## src/rtl/result_packer.sv

```systemverilog
// Drains FP24 results from the result FIFO, widens them to FP32 and packs LANES per
// output word on a valid/ready stream; the final partial word is zero-padded.
//   state  | meaning
//   IDLE   | waiting for i_start
//   RUN    | issuing reads and packing lanes
//   LAST   | all results landed; flushing the final word
//   DONE   | one-cycle completion pulse
module result_packer #(
    parameter int OUT_WIDTH = 256,
    parameter int LANES     = 8,
    parameter int CNT_WIDTH = 16
) (
    input  logic                 i_clk,
    input  logic                 i_reset,
    input  logic                 i_start,
    input  logic [CNT_WIDTH-1:0] i_expected_count,
    output logic                 o_busy,
    output logic                 o_done,
    input  logic [23:0]          i_fifo_rdata,
    input  logic                 i_fifo_empty,
    output logic                 o_fifo_ren,
    output logic [OUT_WIDTH-1:0] o_data,
    output logic                 o_valid,
    output logic                 o_last,
    input  logic                 i_ready,
    output logic [CNT_WIDTH-1:0] o_result_count,
    output logic [CNT_WIDTH-1:0] o_word_count
);
    localparam int LANE_W = $clog2(LANES);
    localparam int FILL_W = LANE_W + 1;
    localparam logic [FILL_W-1:0] LANES_F = FILL_W'(LANES);

    typedef enum logic [1:0] {S_IDLE, S_RUN, S_LAST, S_DONE} state_t;

    state_t               r_state, w_state_next;
    logic [CNT_WIDTH-1:0] r_expected, r_requested, r_received, r_word_count;
    logic [CNT_WIDTH-1:0] w_received_next;
    logic [FILL_W-1:0]    r_fill, w_lanes;
    logic                 r_inflight;
    logic [OUT_WIDTH-1:0] r_pack, w_pack_merged, r_out_data;
    logic                 r_out_valid, r_out_last;
    logic [31:0]          w_conv;
    logic                 w_start, w_xfer, w_form, w_move, w_ren, w_last_word;

    // FP24 sign/exponent line up with FP32; the mantissa just gains 8 zero LSBs
    assign w_conv          = {i_fifo_rdata, 8'h00};
    assign w_start         = (r_state == S_IDLE) && i_start;
    assign w_xfer          = r_out_valid && i_ready;
    assign w_lanes         = r_fill + FILL_W'(r_inflight);
    assign w_received_next = r_received + CNT_WIDTH'(r_inflight);

    // Landing data is merged combinationally so the word can leave in its landing cycle
    always_comb begin
        w_pack_merged = r_pack;
        if (r_inflight) begin
            w_pack_merged[32*r_fill[LANE_W-1:0] +: 32] = w_conv;
        end
    end

    assign w_form      = ((r_state == S_RUN) && (w_lanes == LANES_F)) ||
                         ((r_state == S_LAST) && (r_fill != '0));
    assign w_move      = w_form && (!r_out_valid || i_ready);
    assign w_last_word = (r_state == S_LAST) || (w_received_next == r_expected);
    assign w_ren       = (r_state == S_RUN) && !i_fifo_empty &&
                         (r_requested < r_expected) &&
                         ((w_lanes < LANES_F) || w_move);

    always_comb begin
        w_state_next = r_state;
        case (r_state)
            S_IDLE: if (i_start) w_state_next = (i_expected_count == '0) ? S_DONE : S_RUN;
            S_RUN:  if (w_received_next == r_expected) w_state_next = S_LAST;
            S_LAST: if (w_xfer && r_out_last) w_state_next = S_DONE;
            S_DONE: w_state_next = S_IDLE;
            default: w_state_next = S_IDLE;
        endcase
    end

    always_ff @(posedge i_clk) begin
        if (i_reset) begin
            r_state      <= S_IDLE;
            r_expected   <= '0;
            r_requested  <= '0;
            r_received   <= '0;
            r_word_count <= '0;
            r_fill       <= '0;
            r_inflight   <= 1'b0;
            r_pack       <= '0;
            r_out_data   <= '0;
            r_out_valid  <= 1'b0;
            r_out_last   <= 1'b0;
        end else begin
            r_state    <= w_state_next;
            r_inflight <= w_ren;
            if (w_start) begin
                r_expected   <= i_expected_count;
                r_requested  <= '0;
                r_received   <= '0;
                r_word_count <= '0;
                r_fill       <= '0;
                r_pack       <= '0;
            end else begin
                if (w_ren)  r_requested  <= r_requested + 1'b1;
                if (w_xfer) r_word_count <= r_word_count + 1'b1;
                r_received <= w_received_next;
                if (w_move) begin
                    r_fill <= '0;
                    r_pack <= '0;
                end else begin
                    r_fill <= w_lanes;
                    r_pack <= w_pack_merged;
                end
            end
            if (w_move) begin
                r_out_data  <= w_pack_merged;
                r_out_valid <= 1'b1;
                r_out_last  <= w_last_word;
            end else if (w_xfer) begin
                r_out_valid <= 1'b0;
                r_out_last  <= 1'b0;
            end
        end
    end

    // A zero-length job is busy only during its DONE cycle
    assign o_busy         = (r_state == S_RUN) || (r_state == S_LAST) ||
                            ((r_state == S_DONE) && (r_expected == '0));
    assign o_done         = (r_state == S_DONE);
    assign o_fifo_ren     = w_ren;
    assign o_data         = r_out_data;
    assign o_valid        = r_out_valid;
    assign o_last         = r_out_last;
    assign o_result_count = r_received;
    assign o_word_count   = r_word_count;
endmodule

```

## config.mk

```make
export PLATFORM = asap7
export DESIGN_NAME = result_packer
export DESIGN_NICKNAME = d
export VERILOG_FILES = /design/src/rtl/result_packer.sv
export SDC_FILE = /design/constraint.sdc
export NUM_CORES = 1
export LEC_CHECK = 0
export ABC_CLOCK_PERIOD_IN_PS = 500
export BUFFER_PORTS_ARGS = -buffer_cell BUFx4_ASAP7_75t_R
export CAP_MARGIN = 20
export CORE_UTILIZATION = 55
export CORNER = TC
export DETAILED_ROUTE_END_ITERATION = 8
export HOLD_SLACK_MARGIN = 6.0
export PLACE_DENSITY_LB_ADDON = 0.2
export SETUP_SLACK_MARGIN = 2.0
export SLEW_MARGIN = 20
export SYNTH_ARGS = -nofsm -noshare
export SYNTH_HDL_FRONTEND = slang
export SYNTH_SLANG_ARGS = --single-unit
```

## constraint.sdc

```tcl
# times in ps, capacitances in fF
create_clock -name i_clk -period 500 [get_ports i_clk]
set_clock_uncertainty 5 [all_clocks]
set_input_delay 75 -clock i_clk [delete_from_list [all_inputs] [get_ports i_clk]]
set_output_delay 75 -clock i_clk [all_outputs]
set_load 2 [all_outputs]
```

# Word level (Yosys, flattened, before mapping)
# Index checks and enable logic that the tools add are counted.
[classes] addsub=5 magnitude_cmp=2 n_eq_ne=8 shift=2 mux=10 reduce_logical=26
[ops] operator="256-bit bitwise mux" count=1
[ops] operator="256-bit 2-to-1 mux" count=1
[ops] operator="32-bit by 34-bit variable shift with 256-bit output, first input constant" count=1
[ops] operator="32-bit by 34-bit variable part select with 256-bit output" count=1
[ops] operator="8-bit negation with 34-bit output" count=1
[ops] operator="16-bit by 1-bit adder with 16-bit output, second input constant" count=2
[ops] operator="16-bit zero test" count=2
[ops] operator="16-bit by 1-bit adder with 16-bit output" count=1
[ops] operator="16-bit equality test" count=1
[ops] operator="16-bit less-than comparator" count=1
[ops] operator="1-bit logical AND" count=10
[ops] operator="2-bit 2-to-1 mux" count=4
[ops] operator="2-bit case mux with 4 select lines" count=1
[ops] operator="1-bit logical OR" count=6
[ops] operator="4-bit by 1-bit adder with 4-bit output" count=1
[ops] operator="2-bit equality test, second input constant" count=2
[ops] operator="4-bit equality test, second input constant" count=1
[ops] operator="4-bit less-than comparator, second input constant" count=1
[ops] operator="2-bit by 1-bit != test with 1-bit output, second input constant" count=2
[ops] operator="4-bit nonzero test" count=1
[ops] operator="1-bit 2-to-1 mux" count=3
[ops] operator="3-bit AND reduction" count=1
[ops] operator="3-bit OR reduction" count=1
[ops] operator="2-bit by 1-bit equality test with 1-bit output, second input constant" count=1
[ops] operator="5 further kinds" count=6
[totals] ff_bits=585 input_bits=45

# Logic depth before layout (Yosys ltp)
# Gate-level depths: netlist of run 1.
[logic_depth] word_depth=7 depth_mapped=11 ltp_nobuf=9

# Least setup slack after synthesis of run 1
# No wires, ideal clock.
[synth_timing] kind="in2reg" from="input i_ready" to="register r_word_count[15] (netlist: o_word_count[15])" setup_time_ps=17.2 arrival_time_ps=374.2 path_slack_ps=103.6 cell_stages=8 n_path_buf=0 cell_sequence="INVx1 -> OR5x1 -> OR5x1 -> OR4x1 -> OR3x1 -> OR4x1 -> XNOR2x1 -> AND2x2"
[synth_via] elab_chain_cells=1
[synth_lines] item="start: declaration" line_no="25" rtl="input logic i_ready,"
[synth_lines] item="1-bit logical AND" line_no="48" rtl="assign w_xfer = r_out_valid && i_ready;"
[synth_lines] item="end signal: assignment" line_no="104" rtl="if (w_xfer) r_word_count <= r_word_count + 1'b1;"
[synth_lines] item="end: declaration" line_no="36" rtl="logic [CNT_WIDTH-1:0] r_expected, r_requested, r_received, r_word_count;"
# No other way between the ends.
# A chain may end at the register's enable or synchronous reset.

# Final worst setup path of run 1
[layout_timing] from="register r_requested[10]" to="output o_fifo_ren"
[layout_via] elab_chain_cells=3
[layout_lines] item="start: declaration" line_no="36"
[layout_lines] item="start signal: assignment" line_no="103" rtl="if (w_ren) r_requested <= r_requested + 1'b1;"
[layout_lines] item="16-bit less-than comparator" line_no="65" rtl="(r_requested < r_expected) &&"
[layout_lines] item="1-bit logical AND" line_no="64" rtl="assign w_ren = (r_state == S_RUN) && !i_fifo_empty &&"
[layout_lines] item="1-bit logical AND" line_no="65"
[layout_lines] item="end: declaration" line_no="21" rtl="output logic o_fifo_ren,"
# No other way between the ends.

==> results.ini, run 1 <==
[run_status]
status = completed

[final_layout]
nets = 2946
drive_gt1_share_pct = 35.5
regArea_sq_um = 171
nFillCells = 3326
antennaDiodeCount = 0
syn2layout_area_growth_pct = 13.3
final_cell_mix = DFFHQNx1, INVx1, BUFx4, OA211x2, NAND2x1
final_common_cell = DFFHQNx1
multi_input_area_sq_um = 147

[power_and_ir_drop]
combPwrFrac_pct = 4.5
powerDensity_nw_per_um2 = 6410
power_leakage_nw = 436
power_mw = 2.55
netSwitchingPower_uw = 566
p_int_mw = 1.98
swShare_pct = 22.2
p_clk_share_pct = 40.7
p_seq_share_pct = 54.8
irDropWorstVdd_v = 0.00431

[timing]
rsz0062_at_grt = false
fmax_mhz = 2070
maxSlewViolCount = 0
fin_tns_setup_ps = 0
max-slew-margin-rel_pct = 33.6
period_needed_ps = 484
hold_violations = 0
fin_ws_ps = 16.0
period_share_pct = 96.8
setup-violations-final = 0
worstMarginPinSlew_ps = 213

[floorplan]
io_pins = 338
start_util_pct = 55.5
die_h_um = 27.3
die_x_um = 27.3
rows = 93
die-area_sq_um = 744
fp.coreArea_sq_um = 633

[global_route]
grt_pass1_vias = 21400
grt_usage_pct = 12.1
overflow = 0
grt_first_pass_wirelength_mm = 11.6
grt_max_degree = 124

[yosys]
yosysUniqueCellTypes = 34
ys_ff_latch = 585
ys_seq_area_share_pct = 48.6
yosys_warnings = 1
avgSynthCellArea_sq_um = 0.131
netlist_instances = 2689
syn_area_sq_um = 351
syn_nets = 2734

[drt]
wl_per_cell_um = 2.45
postRouteAntennaNets = 0
drtIter0Drc = 741
viasPerCell = 7.57
vias = 23900
routed_wl_mm = 7.74
drc_errors = 0
first_pass_iters = 4

[critical_path]
cp.arrival_ps = 404
cp_num_buf_inv = 2
cp-start-kind = flop
critPathTopFamily = compound AO/OA/AOI/OAI gates
path_cells = XNOR2x2 > OA211x2 > AO22x1 > AOI221x1 > AND3x4 > NAND2x1 > INVx2 > BUFx4
crit_fanout = 5
crit_type = flop to primary output
cp_slowest_stage_delay_ps = 68
worstPathRequired_ps = 420
crit_path_top_delay_cell = DFFHQNx1
cp-end-kind = primary output

[worst_hold_path]
hold_path.class = primary input to flop

[cts]
clockBufferDepth = 3
cts_max_level = 1
cts_root_buffer = BUFx8
cts.clk_slew.worst_paths_ps = 21
clkSinkCount = 585
tritoncts = done
numCtsBuffers = 30
clkLatencyLatePin_ps = 103

[place]
gp_congestion = 0.566
portBuffers = 337
place_hpwl_mm = 5.06
pre_cts_ws_ps = 60.8

[job]
drv.max_cap_violation_count = 0

flip-flops by register name (all words and copies together) (netlist names):
name,flops
o_data,256
r_pack,256
o_result_count,16
o_word_count,16
r_expected,16
r_requested,16
r_fill,4
r_state,2
o_last,1
o_valid,1
r_inflight,1
cells in the mapped netlist, drive strengths merged:
master	instances	area share, %
XNOR2	32	1.5
OR5	8	0.27
OR2	46	1.1
NAND3	3	0.14
XOR2	6	0.27
NAND2	228	5.7
AO21	207	5.2
AO22	8	0.30
AND3	131	3.3
OAI22	1	0.042
OR4	15	0.44
BUF	224	4.7
OAI21	23	0.76
OR3	66	1.6
AO221	1	0.042
OA21	66	1.9
AO32	2	0.066
AND2	99	2.5
INV	395	4.9
AND4	7	0.20
NOR2	185	4.6
DFFHQN	585	49
AOI221	1	0.058
AO222	1	0.050
AND5	7	0.23
AOI21	7	0.23
AOI22	4	0.17
NOR3	1	0.046
OA211	319	11
AOI211	11	0.55
metal layers:
| layer | up-vias | global-route usage [%] | wire length, um | share of wire [%] |
|---|---|---|---|---|
| M1 | 9186 | - | - | - |
| M2 | 13100 | 29.1 | 2980 | 38 |
| M3 | 1425 | 24.6 | 3710 | 48 |
| M4 | 248 | 3.36 | 816 | 11 |
| M5 | 0 | 2.12 | 238 | 3.1 |
| M6 | 0 | 0 | 0 | 0 |
| M7 | - | 0 | 0 | 0 |
stage by stage:
stage                     hold WS [ps]  instance area, sq um  utilization, %  instances
final                             16.1                   398            62.8       3158
after global routing              12.2                   398            62.8       3158
after CTS                         11.7                   395            62.4       3143
after detailed placement          53.2                   379            59.9       3061
after global placement            53.3                   379            59.9       3061
after floorplan                   51.3                   351               -       2689
power groups by stage:
| stage | combinational [mW] | sequential, mW | clock [mW] |
|---|---|---|---|
| after floorplan | 0.0868 | 1.45 | 0 |
| after global placement | 0.106 | 1.45 | 0 |
| after detailed placement | 0.107 | 1.45 | 0 |
| after CTS | 0.113 | 1.40 | 1.04 |
| after global routing | 0.120 | 1.39 | 1.08 |
| final | 0.115 | 1.40 | 1.04 |
kinds of logic after synthesis:
group                  after synthesis  share of synthesized area (%)
XOR/XNOR                            38                           1.74
AO/OA/AOI/OAI                      651                           19.9
AND/OR/NAND/NOR                    796                           20.1
flip-flops                         585                           48.6
buffers and inverters              619                           9.61
what timing repair did:
action / CTS / global route
hold buffers: 16 / 0
setup endpoints to repair: 1 / 1
gates resized for setup: 6 / 3
cloned: 0 / 0
setup buffers: 10 / 11
pin swaps: 1 / 0
endpoints found under the hold margin: 24 / 0
cell type report:
class                      count  area share, %
inverter                     395           4.36
tap                          233           1.71
clock inverter                12          0.275
sequential                   585           42.9
timing repair buffer         404           10.6
multi-input combinational   1485           36.9
clock buffer                  44           3.18
final timing paths:
kind | from | end | slack (ps) | cells past startpoint
setup / recovery | r_requested[10] | o_fifo_ren | 16 | 8
hold / removal | i_start | r_state[1] | 16 | 4
setup reg to reg | r_fill[2] | o_data[89] | 43 | 9
hold reg to reg | o_data[194] | o_data[194] | 54 | 1
worst reg2reg max path, stage delays in order, from the launching register on:
cell and delay, ps:
DFFHQNx2 75, OR4x1 56, XNOR2x2 34, OR3x1 17, AND2x2 27, NOR2x2 16
BUFx10 34, BUFx24 42, NAND2x1 106, OA211x2 33
No activity file was read; power rests on OpenSTA's default activity.
==> inputs of run 2 (changes only) <==
- ABC_CLOCK_PERIOD_IN_PS: 500 -> not set
- CTS_BUF_LIST: not set -> BUFx16f_ASAP7_75t_R
==> run 2 against run 1 <==
The flow now finishes with violations (max-slew violations). Cell count is 0.70% lower. Critical path depth unchanged. Utilization decreased by 0.49 points. Worst setup slack better by 1.5 ps. Clock-buffer cell count fell by 9. Sequential power about the same. Via count fell by 0.33%. Maximum frequency increased by 0.32%. Die area unchanged. Critical endpoint unchanged. Largest power group unchanged.
==> results.ini, run 2 (synthesized netlist as in run 1, its figures left out) <==
[timing]
max-slew-margin-rel_pct = -8.22
fin_ws_ps = 17.6
rsz0062_at_grt = false
maxSlewViolCount = 50
worstMarginPinSlew_ps = 346
setup-violations-final = 0
period_needed_ps = 482
period_share_pct = 96.5
fin_tns_setup_ps = 0
hold_violations = 0
fmax_mhz = 2070

[power_and_ir_drop]
p_seq_share_pct = 56.0
netSwitchingPower_uw = 567
combPwrFrac_pct = 4.5
p_clk_share_pct = 39.5
power_leakage_nw = 430
irDropWorstVdd_v = 0.00407
powerDensity_nw_per_um2 = 6320
p_int_mw = 1.93
swShare_pct = 22.7

[worst_hold_path]
min-delay-start = i_reset
min_path_cells = 2
hold_path.class = primary input to flop
min_to = o_valid

[cts]
clockBufferDepth = 3
clkSinkCount = 585
cts.clk_slew.worst_paths_ps = 19
cts_max_level = 1
tritoncts = done
clkLatencyLatePin_ps = 82
numCtsBuffers = 30
cts_root_buffer = BUFx16f

[final_layout]
regArea_sq_um = 171
multi_input_area_sq_um = 147
antennaDiodeCount = 0
fin_util_pct = 62.3
nets = 2924
final_common_cell = DFFHQNx1
syn2layout_area_growth_pct = 12.4
final_cell_mix = DFFHQNx1, INVx1, BUFx4, OA211x2, NAND2x1
nFillCells = 3335
drive_gt1_share_pct = 34.9

[drt]
vias = 23800
drtIter0Drc = 683
wl_per_cell_um = 2.46
viasPerCell = 7.60
drc_errors = 0
first_pass_iters = 4
postRouteAntennaNets = 0
routed_wl_mm = 7.70

[job]
drv.max_cap_violation_count = 0

[floorplan]
start_util_pct = 55.5
die-area_sq_um = 744
rows = 93
fp.coreArea_sq_um = 633
io_pins = 338
die_x_um = 27.3
die_h_um = 27.3

[critical_path]
cp.arrival_ps = 402
crit_type = flop to primary output
cp-end-kind = primary output
crit_fanout = 7
regToRegStartpoint = r_fill[1]
rr_endpoint = o_data[173]
reg2reg_slack_ps = 22
rr_worst_depth = 7
cp-start-kind = flop
worstPathRequired_ps = 420

[place]
portBuffers = 337
pre_cts_ws_ps = 60.8
gp_congestion = 0.566
place_hpwl_mm = 5.06

[global_route]
overflow = 0
grt_max_degree = 124
grt_pass1_vias = 21200
grt_usage_pct = 12.1
grt_first_pass_wirelength_mm = 11.6

[run_status]
status = finished with violations
violations = max-slew violations

[run 2: cell count changes in the layout (fill, tap and decap cells not counted), moves of 2 or more]
cell and delta:
BUFx3 -5, BUFx24 -5, BUFx4f -2, INVx2 +7, INVx1 +2, BUFx2 -18, BUFx16f +7, BUFx8 -3
BUFx10 -5
[run 2: worst max-delay path by stage]
stage	cells after the start	to	slack, ps	from
floorplan	8	o_word_count[15]	104	i_ready
global placement	9	o_word_count[15]	63	i_ready
detailed placement	9	o_word_count[15]	61	i_ready
CTS	8	o_fifo_ren	2	r_expected[14]
global route	8	o_fifo_ren	1	r_fill[1]
finish	8	o_fifo_ren	18	r_state[1]
[run 2: repair_timing]
| item | CTS | global route |
|---|---|---|
| pin swaps | 1 | 1 |
| hold buffers | 0 | 0 |
| gates resized for setup | 2 | 4 |
| endpoints found under the setup margin | 1 | 1 |
| setup buffers | 2 | 14 |
[run 2: per-stage QoR]
stage / total power [mW] / instances / hold WS [ps] / cell area [sq um]
floorplan: 1.53 / 2689 / 51.3 / 351
global route: 2.54 / 3136 / 18.1 / 395
finish: 2.50 / 3136 / 23.5 / 395
global placement: 1.56 / 3061 / 53.3 / 379
CTS: 2.50 / 3119 / 14.7 / 392
detailed placement: 1.56 / 3061 / 53.2 / 379
[run 2: final cells by class]
class | count | area share (%)
clock buffers | 35 | 2.84
clock inverters | 21 | 0.403
inverters | 395 | 4.39
multi-input cells | 1485 | 37.2
flip-flops and latches | 585 | 43.2
well taps | 233 | 1.72
repair buffers | 382 | 10.2
[run 2: critical path, cell delays in order, from the launching register on]
cell and delay, ps:
DFFHQNx1 81, INVx1 27, OR3x1 35, AO221x1 34, AOI221x1 21, AND3x1 41, NAND2x1 23, INVx2 22
BUFx4 32
[run 2: power groups by stage]
stage | sequential [mW] | clock [mW] | combinational [mW]
6_report | 1.40 | 0.987 | 0.111
5_1_grt | 1.40 | 1.03 | 0.116
4_1_cts | 1.40 | 0.992 | 0.108
3_5_place_dp | 1.45 | 0 | 0.107
3_3_place_gp | 1.45 | 0 | 0.106
2_1_floorplan | 1.45 | 0 | 0.0868
[run 2: routing by layer]
layer	up-vias	track usage (%)	wire [um]
M4	248	3.43	822
M7	-	0	0
M3	1400	24.5	3700
M2	13000	29.1	2960
M1	9142	-	-
M6	0	0	0
M5	0	1.95	218
==> inputs of run 3 (changes only) <==
- BUFFER_PORTS_ARGS: -buffer_cell BUFx4_ASAP7_75t_R -> not set
- DONT_BUFFER_PORTS: not set -> 1
==> run 3 against run 2 <==
The run now ends clean. Hold slack got worse by 13 ps. Register-to-register slack got worse by 19 ps. Via count decreased by 4.4%. Flip-flop and latch count unchanged. Clock power decreased by 6.4%. Final area decreased by 8.1%. Critical path type is now flop to flop. Utilization decreased by 5.1 points. Clock-buffer cell count decreased by 4. Non-clock buffer count decreased by 286. Sequential power about the same. Cell count decreased by 9.2%. Wire length increased by 6.5%.
==> results.ini, run 3 (synthesized netlist as in run 1, its figures left out) <==
[cts]
cts_root_buffer = BUFx16f
clockBufferDepth = 3
cts_max_level = 1
cts.clk_slew.worst_paths_ps = 18
clkSinkCount = 585
clkLatencyLatePin_ps = 85
tritoncts = done
numCtsBuffers = 30

[floorplan]
die_x_um = 27.3
die-area_sq_um = 744
io_pins = 338
fp.coreArea_sq_um = 633
start_util_pct = 55.5
die_h_um = 27.3
rows = 93

[drt]
drc_errors = 0
drtIter0Drc = 668
postRouteAntennaNets = 0
first_pass_iters = 6
viasPerCell = 8.00
routed_wl_mm = 8.20
wl_per_cell_um = 2.88
vias = 22800

[critical_path]
cp_slowest_stage_delay_ps = 83
crit_path_top_delay_cell = DFFHQNx1
critPathTopFamily = simple AND/OR/NAND/NOR gates
cp-end-kind = flop
cp-start-kind = flop
worstPathRequired_ps = 567
crit_fanout = 81
cp.arrival_ps = 564
path_cells = OR4x1 > XNOR2x2 > OR3x1 > AO21x2 > BUFx10 > NAND2x2 > BUFx6f > NOR2x1
cp_num_buf_inv = 2
crit_type = flop to flop

[power_and_ir_drop]
power_leakage_nw = 358
power_mw = 2.42
irDropWorstVdd_v = 0.00421
powerDensity_nw_per_um2 = 6670

[timing]
worstMarginPinSlew_ps = 215
period_share_pct = 99.4
setup-violations-final = 0
holdWs_ps = 10.1
rsz0062_at_grt = false
fin_tns_setup_ps = 0
fmax_mhz = 2010
hold_violations = 0
maxSlewViolCount = 0
period_needed_ps = 497
fin_ws_ps = 2.93
max-slew-margin-rel_pct = 32.7

[final_layout]
nets = 2638
drive_gt1_share_pct = 27.4
syn2layout_area_growth_pct = 3.29
antennaDiodeCount = 0
instances_no_fill = 2847
final_cell_area_sq_um = 363
final_cell_mix = DFFHQNx1, INVx1, OA211x2, NAND2x1, AO21x1
fin_util_pct = 57.3
final_common_cell = DFFHQNx1

[global_route]
grt_first_pass_wirelength_mm = 11.8
grt_max_degree = 98
grt_pass1_vias = 19600
overflow = 0
grt_usage_pct = 12.7

[place]
portBuffers = 0
gp_congestion = 0.564
place_hpwl_mm = 5.07
placed_cells = 2739
placed_area_sq_um = 347
pre_cts_ws_ps = 80.1

[run_status]
status = completed

[job]
drv.max_cap_violation_count = 0

[worst_hold_path]
hold_path.class = primary input to flop

-- run 3: cell types whose count changed in the layout (fill, tap and decap cells not counted), moves of 4 or more --
cell / previous run / this run
BUFx16f: 37 / 33
BUFx2: 0 / 53
BUFx3: 26 / 19
BUFx4: 337 / 0
BUFx6f: 13 / 21
DFFHQNx1: 579 / 585
DFFHQNx2: 6 / 0
-- run 3: worst paths after layout --
check	start	to	slack (ps)	cells after the start
min	i_fifo_rdata[1]	r_pack[137]	10	3
max	r_fill[0]	r_pack[81]	3	8
min reg2reg	o_data[198]	o_data[198]	53	1
max reg2reg	r_fill[0]	r_pack[81]	3	8
-- run 3: timing repair --
action	in CTS	in global routing
endpoints found under the hold margin	94	0
setup buffers	0	0
gates resized for setup	0	1
hold buffers	53	0
setup endpoints to repair	0	11
-- run 3: layout make-up --
cell class,count,area [sq um]
multi-input cells,1485,147
inverters,395,17.3
flip-flops and latches,585,171
well taps,233,6.79
clock buffers,31,9.94
repair buffers,96,9.43
fillers,3184,270
clock inverters,22,1.71
-- run 3: power breakdown --
part | internal (mW) | switching [mW] | total (mW)
Clock | 0.442 | 0.482 | 0.924
Sequential | 1.39 | 0.00791 | 1.40
Combinational | 0.0367 | 0.0595 | 0.0964
Total | 1.87 | 0.550 | 2.42
-- run 3: worst min-delay path, delay by kind of cell --
kind	cells	cell delay, ps
AND/OR/NAND/NOR	2	20
AO/OA/AOI/OAI	1	17
-- run 3: routing by layer --
layer  wire length (um)  share of wire (%)  GRT usage [%]
M3                 3830                 47           25.7
M7                    0                  0              0
M6                    0                  0              0
M5                  301                3.7           2.46
M4                  990                 12           4.60
M2                 3080                 37           29.5
